`config.mk`:
```
export PLATFORM = asap7
export DESIGN_NAME = dm_arbiter
export DESIGN_NICKNAME = d
export VERILOG_FILES = /design/src/rtl/dm_arbiter.sv
export SDC_FILE = /design/constraint.sdc
export NUM_CORES = 1
export LEC_CHECK = 0
export ABC_CLOCK_PERIOD_IN_PS = 440
export BUFFER_PORTS_ARGS = -buffer_cell BUFx2_ASAP7_75t_R
export CORE_AREA = 2.5 2.5 12.5 12.7
export CORNER = TC
export CTS_BUF_LIST = BUFx2_ASAP7_75t_R BUFx4_ASAP7_75t_R BUFx8_ASAP7_75t_R
export CTS_CLUSTER_SIZE = 40
export DETAILED_ROUTE_END_ITERATION = 10
export DIE_AREA = 0 0 15 15.2
export PLACE_DENSITY = 0.86
export SYNTH_ARGS = -nofsm -noshare
export SYNTH_HDL_FRONTEND = slang
export SYNTH_SLANG_ARGS = --single-unit
```
`constraint.sdc`:
```
# times in ps, capacitances in fF
create_clock -name clk -period 440 [get_ports clk]
set_input_delay 44 -clock clk [delete_from_list [all_inputs] [get_ports clk]]
set_output_delay 44 -clock clk [all_outputs]
set_load 0.5 [all_outputs]
```
`src/rtl/dm_arbiter.sv`:
```
// Two-port arbiter in front of the single-ported data memory: pipeline (port 0) has
// priority, the loader (port 1) is forced through after STARVE_MAX denied cycles.
module dm_arbiter #(
  parameter int STARVE_MAX = 4,
  localparam int SW = $clog2(STARVE_MAX + 1)
) (
  input  logic          clk,
  input  logic          rstn,
  input  logic          p0_req,
  input  logic          p0_we,
  input  logic [2:0]    p0_type,
  input  logic [31:0]   p0_addr,
  input  logic [31:0]   p0_wdata,
  output logic          p0_gnt,
  output logic          p0_stall,
  output logic [31:0]   p0_rdata,
  output logic          p0_err,
  input  logic          p1_req,
  input  logic          p1_we,
  input  logic [2:0]    p1_type,
  input  logic [31:0]   p1_addr,
  input  logic [31:0]   p1_wdata,
  output logic          p1_gnt,
  output logic [31:0]   p1_rdata,
  output logic          p1_rvalid,
  output logic          p1_err,
  output logic          dm_wr,
  output logic [2:0]    dm_type,
  output logic [31:0]   dm_addr,
  output logic [31:0]   dm_din,
  input  logic [31:0]   dm_dout,
  output logic          dbg_mode,
  output logic [SW-1:0] dbg_starve
);

  localparam logic [2:0] DM_WORD   = 3'd0;
  localparam logic [2:0] DM_HALF   = 3'd1;
  localparam logic [2:0] DM_HALF_U = 3'd2;

  typedef enum logic {PRI0 = 1'b0, FORCE1 = 1'b1} mode_t;

  mode_t         mode;
  logic [SW-1:0] starve;
  logic [SW-1:0] starve_inc;
  logic          p0_mis;
  logic          p1_mis;

  function automatic logic misaligned(input logic [2:0] t, input logic [1:0] a);
    logic m;
    case (t)
      DM_WORD:            m = (a != 2'b00);
      DM_HALF, DM_HALF_U: m = a[0];
      default:            m = 1'b0;
    endcase
    return m;
  endfunction

  // Handshake: a request (req plus payload) is held by its owner until the
  // matching gnt is seen; the access takes place in the cycle gnt is high.
  assign p0_gnt   = (mode == PRI0) & p0_req;
  assign p1_gnt   = (mode == FORCE1) ? p1_req : (p1_req & ~p0_req);
  assign p0_stall = p0_req & ~p0_gnt;
  assign p0_rdata = dm_dout;

  assign p0_mis = misaligned(p0_type, p0_addr[1:0]);
  assign p1_mis = misaligned(p1_type, p1_addr[1:0]);
  assign p0_err = p0_gnt & p0_mis;
  assign p1_err = p1_gnt & p1_mis;

  // Port 0 drives the memory bus whenever port 1 is not granted.
  assign dm_type = p1_gnt ? p1_type  : p0_type;
  assign dm_addr = p1_gnt ? p1_addr  : p0_addr;
  assign dm_din  = p1_gnt ? p1_wdata : p0_wdata;
  assign dm_wr   = p1_gnt ? (p1_we & ~p1_mis) : (p0_gnt & p0_we & ~p0_mis);

  assign starve_inc = starve + 1'b1;
  assign dbg_mode   = mode;
  assign dbg_starve = starve;

  always_ff @(posedge clk or negedge rstn) begin
    if (!rstn) begin
      mode   <= PRI0;
      starve <= '0;
    end else begin
      case (mode)
        PRI0: begin
          if (p1_req & ~p1_gnt) begin
            if (starve_inc == SW'(STARVE_MAX)) begin
              mode   <= FORCE1;
              starve <= '0;
            end else begin
              starve <= starve_inc;
            end
          end else begin
            starve <= '0;
          end
        end
        FORCE1: begin
          mode   <= PRI0;
          starve <= '0;
        end
        default: begin
          mode   <= PRI0;
          starve <= '0;
        end
      endcase
    end
  end

  always_ff @(posedge clk or negedge rstn) begin
    if (!rstn) begin
      p1_rdata  <= '0;
      p1_rvalid <= 1'b0;
    end else if (p1_gnt & ~p1_we & ~p1_mis) begin
      p1_rdata  <= dm_dout;
      p1_rvalid <= 1'b1;
    end else begin
      p1_rvalid <= 1'b0;
    end
  end

endmodule
```
# Yosys cells after proc, flatten, opt, wreduce, memory -nomap -nowiden
# Cells that the tools add are included.
# word_totals
reg_bits,37
input_bits,172
output_inout_bits,142
# classes
addsub,1
eq_ne,5
mux,14
bitwise,18
reduce_logical,6
# ops
op,count
$mux W32,2
$and A1 B1 Y1,11
$mux W3,3
$not A1 Y1,7
$eq A3 B1 Y1 const B,2
$eq A3 B2 Y1 const B,2
$logic_not A3 Y1,2
$pmux W1 S2,3
$pmux W3 S2,1
$mux W1,5
$reduce_bool A2 Y1,2
$reduce_or A2 Y1,2
$add A3 B1 Y3 const B,1
$eq A3 B3 Y1 const B,1

# Logic depth before layout (Yosys ltp)
# Gate-level depths: netlist of the first run.
# logic_depth
depth_word,7
depth_mapped,5

# Worst setup path before layout of the first run
# OpenSTA, ideal clock, no wires.
# synth_timing
kind,register -> output
start,register mode (netlist: dbg_mode)
end,output port dm_din[13]
t_arrival_ps,205.5
slack_ps,190.5
stages_incl_launch_ff,6
path_buffers,2
cell_sequence,DFFASRHQNx1 > NAND2x2 > NAND2x1 > BUFx2 > BUFx3 > AO21x1
# synth_between
elab_chain_cells,2
# synth_rtl
element,line_no,source
from (decl),42,mode_t mode;
from (signal assigned),82,mode <= PRI0;
from (signal assigned),89,mode <= FORCE1;
from (signal assigned),99,mode <= PRI0;
$mux W1,61,assign p1_gnt = (mode == FORCE1) ? p1_req : (p1_req & ~p0_req);
$mux W32,73,assign dm_din = p1_gnt ? p1_wdata : p0_wdata;
to (decl),30,"output logic [31:0] dm_din,"
# No other way between the ends.

# Worst setup path after layout of the first run
# layout_timing
start,register mode (netlist: dbg_mode)
end,output port dm_addr[12]
# layout_between
elab_chain_cells,2
# layout_rtl
element,line_no,source
$mux W1,61,
$mux W32,72,assign dm_addr = p1_gnt ? p1_addr : p0_addr;
to (decl),29,"output logic [31:0] dm_addr,"
# No other way between the ends.

==> results.sh, run 1 <==
export IMPL_status="finished clean"
export IMPL_post_route_period_util_pct=88.6
export IMPL_reg2reg_depth=5
export IMPL_synth_cell_types=21
export IMPL_place_gp_congestion=0.596
export IMPL_wl_mm=2.06
export IMPL_firstDrtPassIters=4
export IMPL_initial_core_util_pct=42.1
export IMPL_leakage_uw=0.0496
export IMPL_cp_arrival_ps=346
export IMPL_drc=0
export IMPL_worst_setup_path_type="register to primary output"
export IMPL_max_slew_margin_pct=48.6
export IMPL_drt_initial_drc_count=178
export IMPL_area_growth_pct=54.3
export IMPL_clkTransAtPathRegs_ps=39
export IMPL_dieArea_um2=228
export IMPL_grt_start_max_net_pins=70
export IMPL_min_path_type="primary input to asynchronous set/reset pin"
export IMPL_coreArea_um2=99.3
export IMPL_report_final_slew_viol_count=0
export IMPL_grt_pass1_vias=4697
export IMPL_cts_sinks=37
export IMPL_dpl_hpwl_mm=1.79
export IMPL_rsz0062_at_grt="false"
export IMPL_clockBufferDepth=2
export IMPL_drv_cap=0
export IMPL_fin_cells=740
export IMPL_finalSetupViolCount=0
export IMPL_synthAdderAreaFrac_pct=0
export IMPL_cts_root_buf="BUFx2"
export IMPL_powerDensity_nw_per_um2=4610
export IMPL_cts_tree="done"
export IMPL_clkLatencyLatePin_ps=52
export IMPL_endpoint="dm_addr[12]"
export IMPL_synth_largest_area_cell="DFFASRHQNx1"
export IMPL_final_min_clock_period_ps=390
export IMPL_cp_start_kind="register"
export IMPL_synthSimpleGateAreaFrac_pct=17.6
export IMPL_ctsHoldBuffers=0
export IMPL_ys_seq_area_share_pct=33.6
export IMPL_synth_area_leaders="DFFASRHQNx1 (34%), AO21x1 (21%), AND3x1 (14%), BUFx2 (10%), OA211x2 (9.2%)"
export IMPL_io_buffers=313
export IMPL_post_cts_repair_setup_buffers=0
export IMPL_synth_most_common_cell="AO21x1"
export IMPL_dp_cells=732
export IMPL_worst_pin_slew_ps=164
export IMPL_drive_above_1_share_pct=55.0
export IMPL_synth_compound_area_share_pct=31.5
export IMPL_n_antenna_cell=0
export IMPL_crit_path_end_kind="primary output"
export IMPL_synth_top_area_share_pct=33.6
export IMPL_r2r_slack_ps=115
export IMPL_synth_area_um2=41.8
export IMPL_max_freq_mhz=2560
export IMPL_synth_ff_latch_count=37
export IMPL_synth_cells=371
export IMPL_routedWlPerCell_um=2.78
export IMPL_synth_ff_type="DFFASRHQNx1"
export IMPL_place_ws_ps=122
export IMPL_ant_nets=0
export IMPL_synth_xor_xnor_area_share_pct=0.384
export IMPL_post_cts_resized=0
export IMPL_dr_total_vias=4911
export IMPL_htree_levels=2
export IMPL_vdd_ir_drop_max_uv=2070
export IMPL_die_width_um=15
export IMPL_fp_dieH_um=15.2
export IMPL_num_rows=37
export IMPL_reg2reg_to="p1_rdata[0]"
export IMPL_grt_usage_pct=10.1
export IMPL_grt_overflow=0
export IMPL_synth_comb_area_leader="compound AO/OA/AOI/OAI gates"
export IMPL_cts_made_buffers=5
export IMPL_critPathMaxFanout=52
export IMPL_grt_pass1_wl_mm=2.86
export IMPL_via_per_inst=6.64
export IMPL_ys_warn_count=1
export IMPL_setup_ws_ps=50.0
export IMPL_hold_viol=0
export IMPL_avgSynthCellArea_um2=0.113
export IMPL_async_reset_ff_share_pct=100
export IMPL_cp_required_ps=396
export IMPL_boundaryPins=314
export IMPL_clock_skew_ps=4.36
export IMPL_finalInstanceArea_um2=64.4
export IMPL_final_setup_tns_ps=0
export IMPL_rr_startpoint="dbg_mode"
export IMPL_synthTopCellsByCount="AO21x1 (98), AND3x1 (69), BUFx2 (59)"
export IMPL_crit_start="dbg_mode"
export IMPL_placed_area_um2=63.9
export IMPL_layout_nets=837
==> critical path, stage by stage, from the launching register on <==
cell         delay [ps]
DFFASRHQNx1          79
NAND2x2              50
BUFx3                71
AND3x1               37
AO21x1               18
BUFx2                20
==> power breakdown <==
part           internal [uW]  switching, uW
registers                100           5.77
clock network           13.9           33.4
logic                   81.2           62.7
==> stage by stage <==
| step | hold WS (ps) | total power (uW) | utilization [%] |
|---|---|---|---|
| finish | 9.91 | 297 | 64.9 |
| global route | 15.4 | 310 | 64.9 |
| CTS | 15.3 | 300 | 64.9 |
| detailed placement | 58.1 | 254 | 64.3 |
| global placement | 57.4 | 252 | 64.3 |
| floorplan | 22.8 | 179 | - |
==> layout by cell type, fill, tap and decap left out, types with 2 or more instances in the layout <==
| cell type | Yosys | layout |
|---|---|---|
| BUFx2 | 59 | 318 |
| AO21x1 | 98 | 98 |
| AND3x1 | 69 | 69 |
| INVx1 | 46 | 46 |
| DFFASRHQNx1 | 37 | 37 |
| TIEHIx1 | 1 | 37 |
| OA211x2 | 33 | 33 |
| AND2x2 | 3 | 3 |
| NOR2x1 | 3 | 3 |
| AOI21x1 | 3 | 3 |
| BUFx3 | 8 | 3 |
| NAND2x1 | 2 | 2 |
| INVx2 | 0 | 2 |
| BUFx6f | 0 | 2 |
==> final cells by class <==
cell class                      instances  area, um^2
Inverter                               46        2.01
Clock inverter                          3       0.204
Sequential cell                        37        14.0
Fill cell                             562        34.8
Tap cell                               74        2.16
Tie cell                               37        1.62
Multi-Input combinational cell        220        20.7
Clock buffer                            5       0.365
Timing Repair Buffer                  318        23.4
==> sequential cells by signal, summed over array words and instances (netlist names) <==
name / flops
p1_rdata: 32
dbg_starve: 3
dbg_mode: 1
p1_rvalid: 1
==> layer usage <==
layer / track usage (%) / vias to the layer above / part of all wire, % / routed length (um)
M7: 0 / - / 0 / 0
M1: - / 1795 / - / -
M5: 8.62 / 0 / 17 / 354
M2: 13.8 / 2357 / 22 / 443
M3: 19.0 / 526 / 42 / 859
M4: 9.41 / 233 / 19 / 399
M6: 0 / 0 / 0 / 0
==> logic make-up (layout without fill, tap and decap cells) <==
kind of cell              after synthesis  in the layout
xor gates and xnor gates                1              1
buffers and inverters                 113            372
and+or+nand+nor                        82             82
AOI/OAI and AO/OA                     137            137
DFF                                    37             37
other                                   1             37
==> how the worst min path moves through the flow <==
| stage | startpoint | end | slack (ps) |
|---|---|---|---|
| 2_1_floorplan | rstn | dbg_mode | 23 |
| 3_3_place_gp | p1_rdata[31] | p1_rdata[31] | 57 |
| 3_5_place_dp | p1_rdata[0] | p1_rdata[0] | 58 |
| 4_1_cts | rstn | p1_rdata[4] | 15 |
| 5_1_grt | rstn | p1_rdata[4] | 15 |
| 6_report | rstn | p1_rdata[4] | 10 |
Note: power is estimated with default switching activity, not from simulation.
==> inputs of run 2 (changes only) <==
==> config.mk (replaced) <==
export PLATFORM = asap7
export DESIGN_NAME = dm_arbiter
export DESIGN_NICKNAME = d
export VERILOG_FILES = /design/src/rtl/dm_arbiter.sv
export SDC_FILE = /design/constraint.sdc
export NUM_CORES = 1
export LEC_CHECK = 0
export ABC_CLOCK_PERIOD_IN_PS = 440
export BUFFER_PORTS_ARGS = -buffer_cell BUFx2_ASAP7_75t_R
export CORE_AREA = 2.5 2.5 12.6 12.8
export CORNER = TC
export CTS_CLUSTER_SIZE = 40
export DETAILED_ROUTE_END_ITERATION = 10
export DIE_AREA = 0 0 15.1 15.3
export PLACE_DENSITY = 0.85
export SETUP_SLACK_MARGIN = 10.0
export SYNTH_ARGS = -nofsm -noshare
export SYNTH_HDL_FRONTEND = slang
export SYNTH_SLANG_ARGS = --single-unit
==> run 2 against run 1 <==
Net effect: routed wire length rose by 1.5%; cell count did not move; clock-buffer cell count rose by 2; sequential power barely moved; sequential share of layout area did not move; via count rose by 0.43%; non-clock buffer count did not move; die area rose by 1.3%; first-iteration DRC count rose by 31%; flip-flop and latch count did not move.
==> results.sh, run 2 (synthesis gave the netlist of run 1 again) <==
export IMPL_status="finished clean"
export IMPL_fp_dieH_um=15.3
export IMPL_setup_ws_ps=49.1
export IMPL_drive_above_1_share_pct=55.0
export IMPL_clkTransAtPathRegs_ps=33
export IMPL_max_slew_margin_pct=25.7
export IMPL_layout_nets=837
export IMPL_cts_sinks=37
export IMPL_post_cts_resized=0
export IMPL_boundaryPins=314
export IMPL_reg2reg_depth=4
export IMPL_largest_register="p1_rdata"
export IMPL_htree_levels=2
export IMPL_cp_start_kind="register"
export IMPL_firstDrtPassIters=4
export IMPL_final_cell_mix="BUFx2 (319), AO21x1 (98), AND3x1 (69)"
export IMPL_grt_util_m4_pct=10.5
export IMPL_report_final_slew_viol_count=0
export IMPL_dr_total_vias=4932
export IMPL_rr_startpoint="dbg_mode"
export IMPL_wl_mm=2.09
export IMPL_dr_wl_m4_um=429
export IMPL_initial_core_util_pct=41.6
export IMPL_rsz0062_at_grt="false"
export IMPL_dpl_hpwl_mm=1.83
export IMPL_cts_root_buf="BUFx2"
export IMPL_drc=0
export IMPL_drt_initial_drc_count=234
export IMPL_final_min_clock_period_ps=391
export IMPL_hold_viol=0
export IMPL_io_buffers=313
export IMPL_final_common_cell="BUFx2"
export IMPL_n_antenna_cell=0
export IMPL_critPathMaxFanout=53
export IMPL_grt_pass1_vias=4670
export IMPL_worst_setup_path_type="register to primary output"
export IMPL_cts_tree="done"
export IMPL_coreArea_um2=100
export IMPL_grt_pass1_wl_mm=2.85
export IMPL_post_cts_repair_setup_buffers=0
export IMPL_via_per_inst=6.66
export IMPL_vdd_ir_drop_max_uv=2080
export IMPL_r2r_slack_ps=96
export IMPL_clkLatencyLatePin_ps=52
export IMPL_ctsHoldBuffers=0
export IMPL_wl_m3_um=793
export IMPL_grt_use_m2_pct=13.6
export IMPL_num_rows=37
export IMPL_clock_skew_ps=3.79
export IMPL_place_gp_congestion=0.601
export IMPL_post_route_period_util_pct=88.8
export IMPL_largest_reg_flops=32
export IMPL_finalSetupViolCount=0
export IMPL_grt_start_max_net_pins=64
export IMPL_place_ws_ps=116
export IMPL_die_width_um=15.1
export IMPL_area_growth_pct=54.3
export IMPL_ant_nets=0
export IMPL_worst_pin_slew_ps=238
export IMPL_clockBufferDepth=2
export IMPL_routedWlPerCell_um=2.82
export IMPL_use_m3_pct=17.1
export IMPL_final_setup_tns_ps=0
export IMPL_max_freq_mhz=2560
export IMPL_cts_made_buffers=5
export IMPL_grt_usage_pct=10.2
export IMPL_crit_path_end_kind="primary output"
export IMPL_dieArea_um2=231
export IMPL_cp_arrival_ps=347
export IMPL_m2_length_um=451
export IMPL_powerDensity_nw_per_um2=4730
export IMPL_min_path_type="primary input to asynchronous set/reset pin"
export IMPL_grt_overflow=0
export IMPL_leakage_uw=0.0494
export IMPL_reg2reg_to="p1_rdata[21]"
export IMPL_grt_busiest_layer="M3"
export IMPL_drv_cap=0
export IMPL_cp_required_ps=396
[run 2: changes by cell type in the layout (fill, tap and decap cells not counted), sizes merged]
cell / delta
INV: -2
BUF: +2
[run 2: cell type report]
cell class | count | area, um^2
Timing Repair Buffer | 318 | 23.3
Sequential cell | 37 | 14.0
Tap cell | 74 | 2.16
Fill cell | 570 | 35.9
Multi-Input combinational cell | 220 | 20.7
Tie cell | 37 | 1.62
Clock inverter | 1 | 0.0729
Inverter | 46 | 2.01
Clock buffer | 7 | 0.612
[run 2: worst max path at each step]
stage,slack [ps],to,from,depth (start not counted)
CTS,56,dm_addr[25],dbg_mode,5
floorplan,191,dm_din[13],dbg_mode,5
global placement,122,p1_rdata[26],dbg_mode,4
global route,41,dm_addr[30],dbg_mode,5
finish,49,dm_addr[1],dbg_mode,5
detailed placement,116,p1_rdata[21],dbg_mode,4
[run 2: routing by layer]
layer,up-vias,share of wire [%]
M4,230,21
M2,2382,22
M7,-,0
M3,523,38
M5,2,20
M1,1795,-
M6,0,0.14
[run 2: through the flow]
step                      util (%)  hold slack, ps  instances  total power [uW]  instance area, um^2
final                         64.2            12.1        740               305                 64.4
after global routing          64.2            13.5        740               318                 64.4
after CTS                     64.2            16.4        740               307                 64.4
after detailed placement      63.5            58.3        732               254                 63.7
after global placement        63.5            57.9        732               252                 63.7
after floorplan                  -            22.8        407               179                 43.3
[run 2: power by group]
| part | internal (uW) | leakage, uW | total, uW | switching, uW |
|---|---|---|---|---|
| clock | 22.3 | 0.000725 | 54.9 | 32.6 |
| combinational | 81.0 | 0.0425 | 144 | 62.7 |
| sequential | 100 | 0.00618 | 106 | 6.03 |
| total | 204 | 0.0494 | 305 | 101 |
[run 2: critical path, stage by stage (launching register included)]
cell	delay [ps]
DFFASRHQNx1	79
NAND2x2	48
BUFx3	68
AND3x1	38
AO21x1	17
BUFx2	20
==> inputs of run 3 (changes only) <==
==> config.mk (replaced) <==
export PLATFORM = asap7
export DESIGN_NAME = dm_arbiter
export DESIGN_NICKNAME = d
export VERILOG_FILES = /design/src/rtl/dm_arbiter.sv
export SDC_FILE = /design/constraint.sdc
export NUM_CORES = 1
export LEC_CHECK = 0
export ABC_CLOCK_PERIOD_IN_PS = 440
export BUFFER_PORTS_ARGS = -buffer_cell BUFx2_ASAP7_75t_R
export CORE_AREA = 2.5 2.5 14.4 14.6
export CORNER = TC
export CTS_CLUSTER_SIZE = 24
export DETAILED_ROUTE_END_ITERATION = 10
export DIE_AREA = 0 0 16.9 17.1
export PLACE_DENSITY = 0.64
export SETUP_SLACK_MARGIN = 2.0
export SYNTH_ARGS = -nofsm -noshare
export SYNTH_HDL_FRONTEND = slang
export SYNTH_SLANG_ARGS = --single-unit
==> run 3 against run 2 <==
Net effect: flip-flop and latch count unchanged; via count grew 0.81%; global-route usage is 1.4 points lower; clock-buffer cell count is 1 lower; design area grew 1.0%; largest cell class unchanged; sequential power about the same; sequential share of layout area fell by 0.22 points; fmax down 1.4%; routed wire length is 5.0% higher; combinational power about the same; non-clock buffer count increased by 1; worst hold slack worse by 0.24 ps.
==> results.sh, run 3 (synthesis gave the netlist of run 1 again) <==
export IMPL_status="finished clean"
export IMPL_report_final_slew_viol_count=0
export IMPL_max_freq_mhz=2520
export IMPL_pwr_share_clk_pct=20.7
export IMPL_cp_arrival_ps=352
export IMPL_clkTransAtPathRegs_ps=22
export IMPL_largest_register="p1_rdata"
export IMPL_ctsHoldBuffers=0
export IMPL_pwr_share_seq_pct=33.6
export IMPL_final_common_cell="BUFx2"
export IMPL_num_rows=44
export IMPL_max_slew_margin_pct=47.7
export IMPL_n_antenna_cell=0
export IMPL_place_gp_congestion=0.624
export IMPL_io_buffers=313
export IMPL_internal_power_uw=214
export IMPL_cp_buffers_inverters=2
export IMPL_cts_sinks=37
export IMPL_clockBufferDepth=2
export IMPL_cp_start_kind="register"
export IMPL_endpoint="dm_addr[16]"
export IMPL_final_cell_mix="BUFx2 (313), AO21x1 (98), AND3x1 (69)"
export IMPL_wl_mm=2.19
export IMPL_clock_skew_ps=3.16
export IMPL_drt_initial_drc_count=94
export IMPL_worst_pin_slew_ps=167
export IMPL_reg2reg_to="p1_rdata[0]"
export IMPL_rsz0062_at_grt="false"
export IMPL_largest_reg_flops=32
export IMPL_grt_pass1_wl_mm=3.06
export IMPL_firstDrtPassIters=3
export IMPL_die_width_um=16.9
export IMPL_utilization_pct=46.3
export IMPL_fillers=804
export IMPL_dr_total_vias=4972
export IMPL_leakage_uw=0.0499
export IMPL_final_setup_tns_ps=0
export IMPL_area_growth_pct=55.9
export IMPL_p_sw_share_pct=32.5
export IMPL_hold_viol=0
export IMPL_routedWlPerCell_um=2.90
export IMPL_r2r_slack_ps=127
export IMPL_ant_nets=0
export IMPL_vdd_ir_drop_max_uv=1920
export IMPL_layout_nets=838
export IMPL_cp_required_ps=396
export IMPL_drive_above_1_share_pct=55.0
export IMPL_crit_slowest_cell="DFFASRHQNx1"
export IMPL_htree_levels=2
export IMPL_crit_start="dbg_mode"
export IMPL_finalSetupViolCount=0
export IMPL_path_cells="NAND2x2, NAND2x1, BUFx3, AO21x1, BUFx2"
export IMPL_combPwrFrac_pct=45.7
export IMPL_cts_made_buffers=5
export IMPL_grt_pass1_vias=4847
export IMPL_coreArea_um2=140
export IMPL_grt_usage_pct=8.73
export IMPL_clkLatencyLatePin_ps=55
export IMPL_critPathMaxFanout=55
export IMPL_via_per_inst=6.59
export IMPL_drv_cap=0
export IMPL_grt_start_max_net_pins=64
export IMPL_grt_overflow=0
export IMPL_worst_setup_path_type="register to primary output"
export IMPL_post_cts_resized=0
export IMPL_post_route_period_util_pct=90.1
export IMPL_crit_path_end_kind="primary output"
export IMPL_fp_dieH_um=17.1
export IMPL_dieArea_um2=289
export IMPL_final_min_clock_period_ps=396
export IMPL_finalInstanceArea_um2=65.1
export IMPL_multi_input_area_um2=20.7
export IMPL_dpl_hpwl_mm=1.89
export IMPL_cts_root_buf="BUFx4"
export IMPL_min_path_type="primary input to asynchronous set/reset pin"
export IMPL_crit_family="simple AND/OR/NAND/NOR gates"
export IMPL_drc=0
export IMPL_rr_startpoint="dbg_mode"
export IMPL_powerDensity_nw_per_um2=4860
export IMPL_ff_latch_area_um2=14.0
export IMPL_boundaryPins=314
export IMPL_initial_core_util_pct=29.7
export IMPL_post_cts_repair_setup_buffers=0
export IMPL_reg2reg_depth=5
export IMPL_cts_tree="done"
export IMPL_switchingPower_uw=103
export IMPL_placed_area_um2=64.2
export IMPL_crit_cells=5
export IMPL_slowest_delay_ps=76
-- run 3: changes by cell type in the layout (fill, tap and decap cells not counted) --
cell and delta:
BUFx4 +5, BUFx10 +1, INVx3 +1, BUFx8 -1
BUFx2 -6, BUFx3 +1
-- run 3: layer usage --
layer	routed length, um	global-route usage [%]	part of all wire, %
M7	0	0	0
M6	6	0.257	0.27
M5	467	10.9	21
M4	401	8.18	18
M3	762	13.1	35
M2	553	12.4	25
-- run 3: power by group through the flow --
| stage | logic (uW) | registers, uW | clock network [uW] |
|---|---|---|---|
| finish | 145 | 106 | 65.5 |
| global route | 154 | 107 | 70.8 |
| CTS | 147 | 106 | 67.5 |
| detailed placement | 146 | 109 | 0 |
| global placement | 146 | 109 | 0 |
| floorplan | 70.4 | 108 | 0 |
-- run 3: worst min-delay path by stage --
stage                     depth (start not counted)  slack [ps]         from            to
after floorplan                                   0          23         rstn      dbg_mode
after detailed placement                          1          58  p1_rdata[0]   p1_rdata[0]
final                                             1          12         rstn  p1_rdata[22]
after global placement                            1          58  p1_rdata[0]   p1_rdata[0]
after CTS                                         1          15         rstn  p1_rdata[22]
after global routing                              1          17         rstn  p1_rdata[27]
-- run 3: area by class of cell --
| type | instances | share of cell area, % |
|---|---|---|
| Clock buffer | 6 | 1.10 |
| Clock inverter | 2 | 0.224 |
| Inverter | 46 | 3.09 |
| Multi-Input combinational cell | 220 | 31.8 |
| Sequential cell | 37 | 21.5 |
| Tap cell | 88 | 3.94 |
| Tie cell | 37 | 2.49 |
| Timing Repair Buffer | 319 | 35.9 |
-- run 3: per-stage QoR --
step / power, uW / cells / hold WS, ps / worst slack [ps]
2_1_floorplan: 179 / 407 / 22.8 / 191
3_3_place_gp: 254 / 747 / 57.7 / 122
3_5_place_dp: 255 / 747 / 58.5 / 114
4_1_cts: 321 / 755 / 15.0 / 48.3
5_1_grt: 332 / 755 / 17.1 / 27.3
6_report: 316 / 755 / 11.8 / 43.7
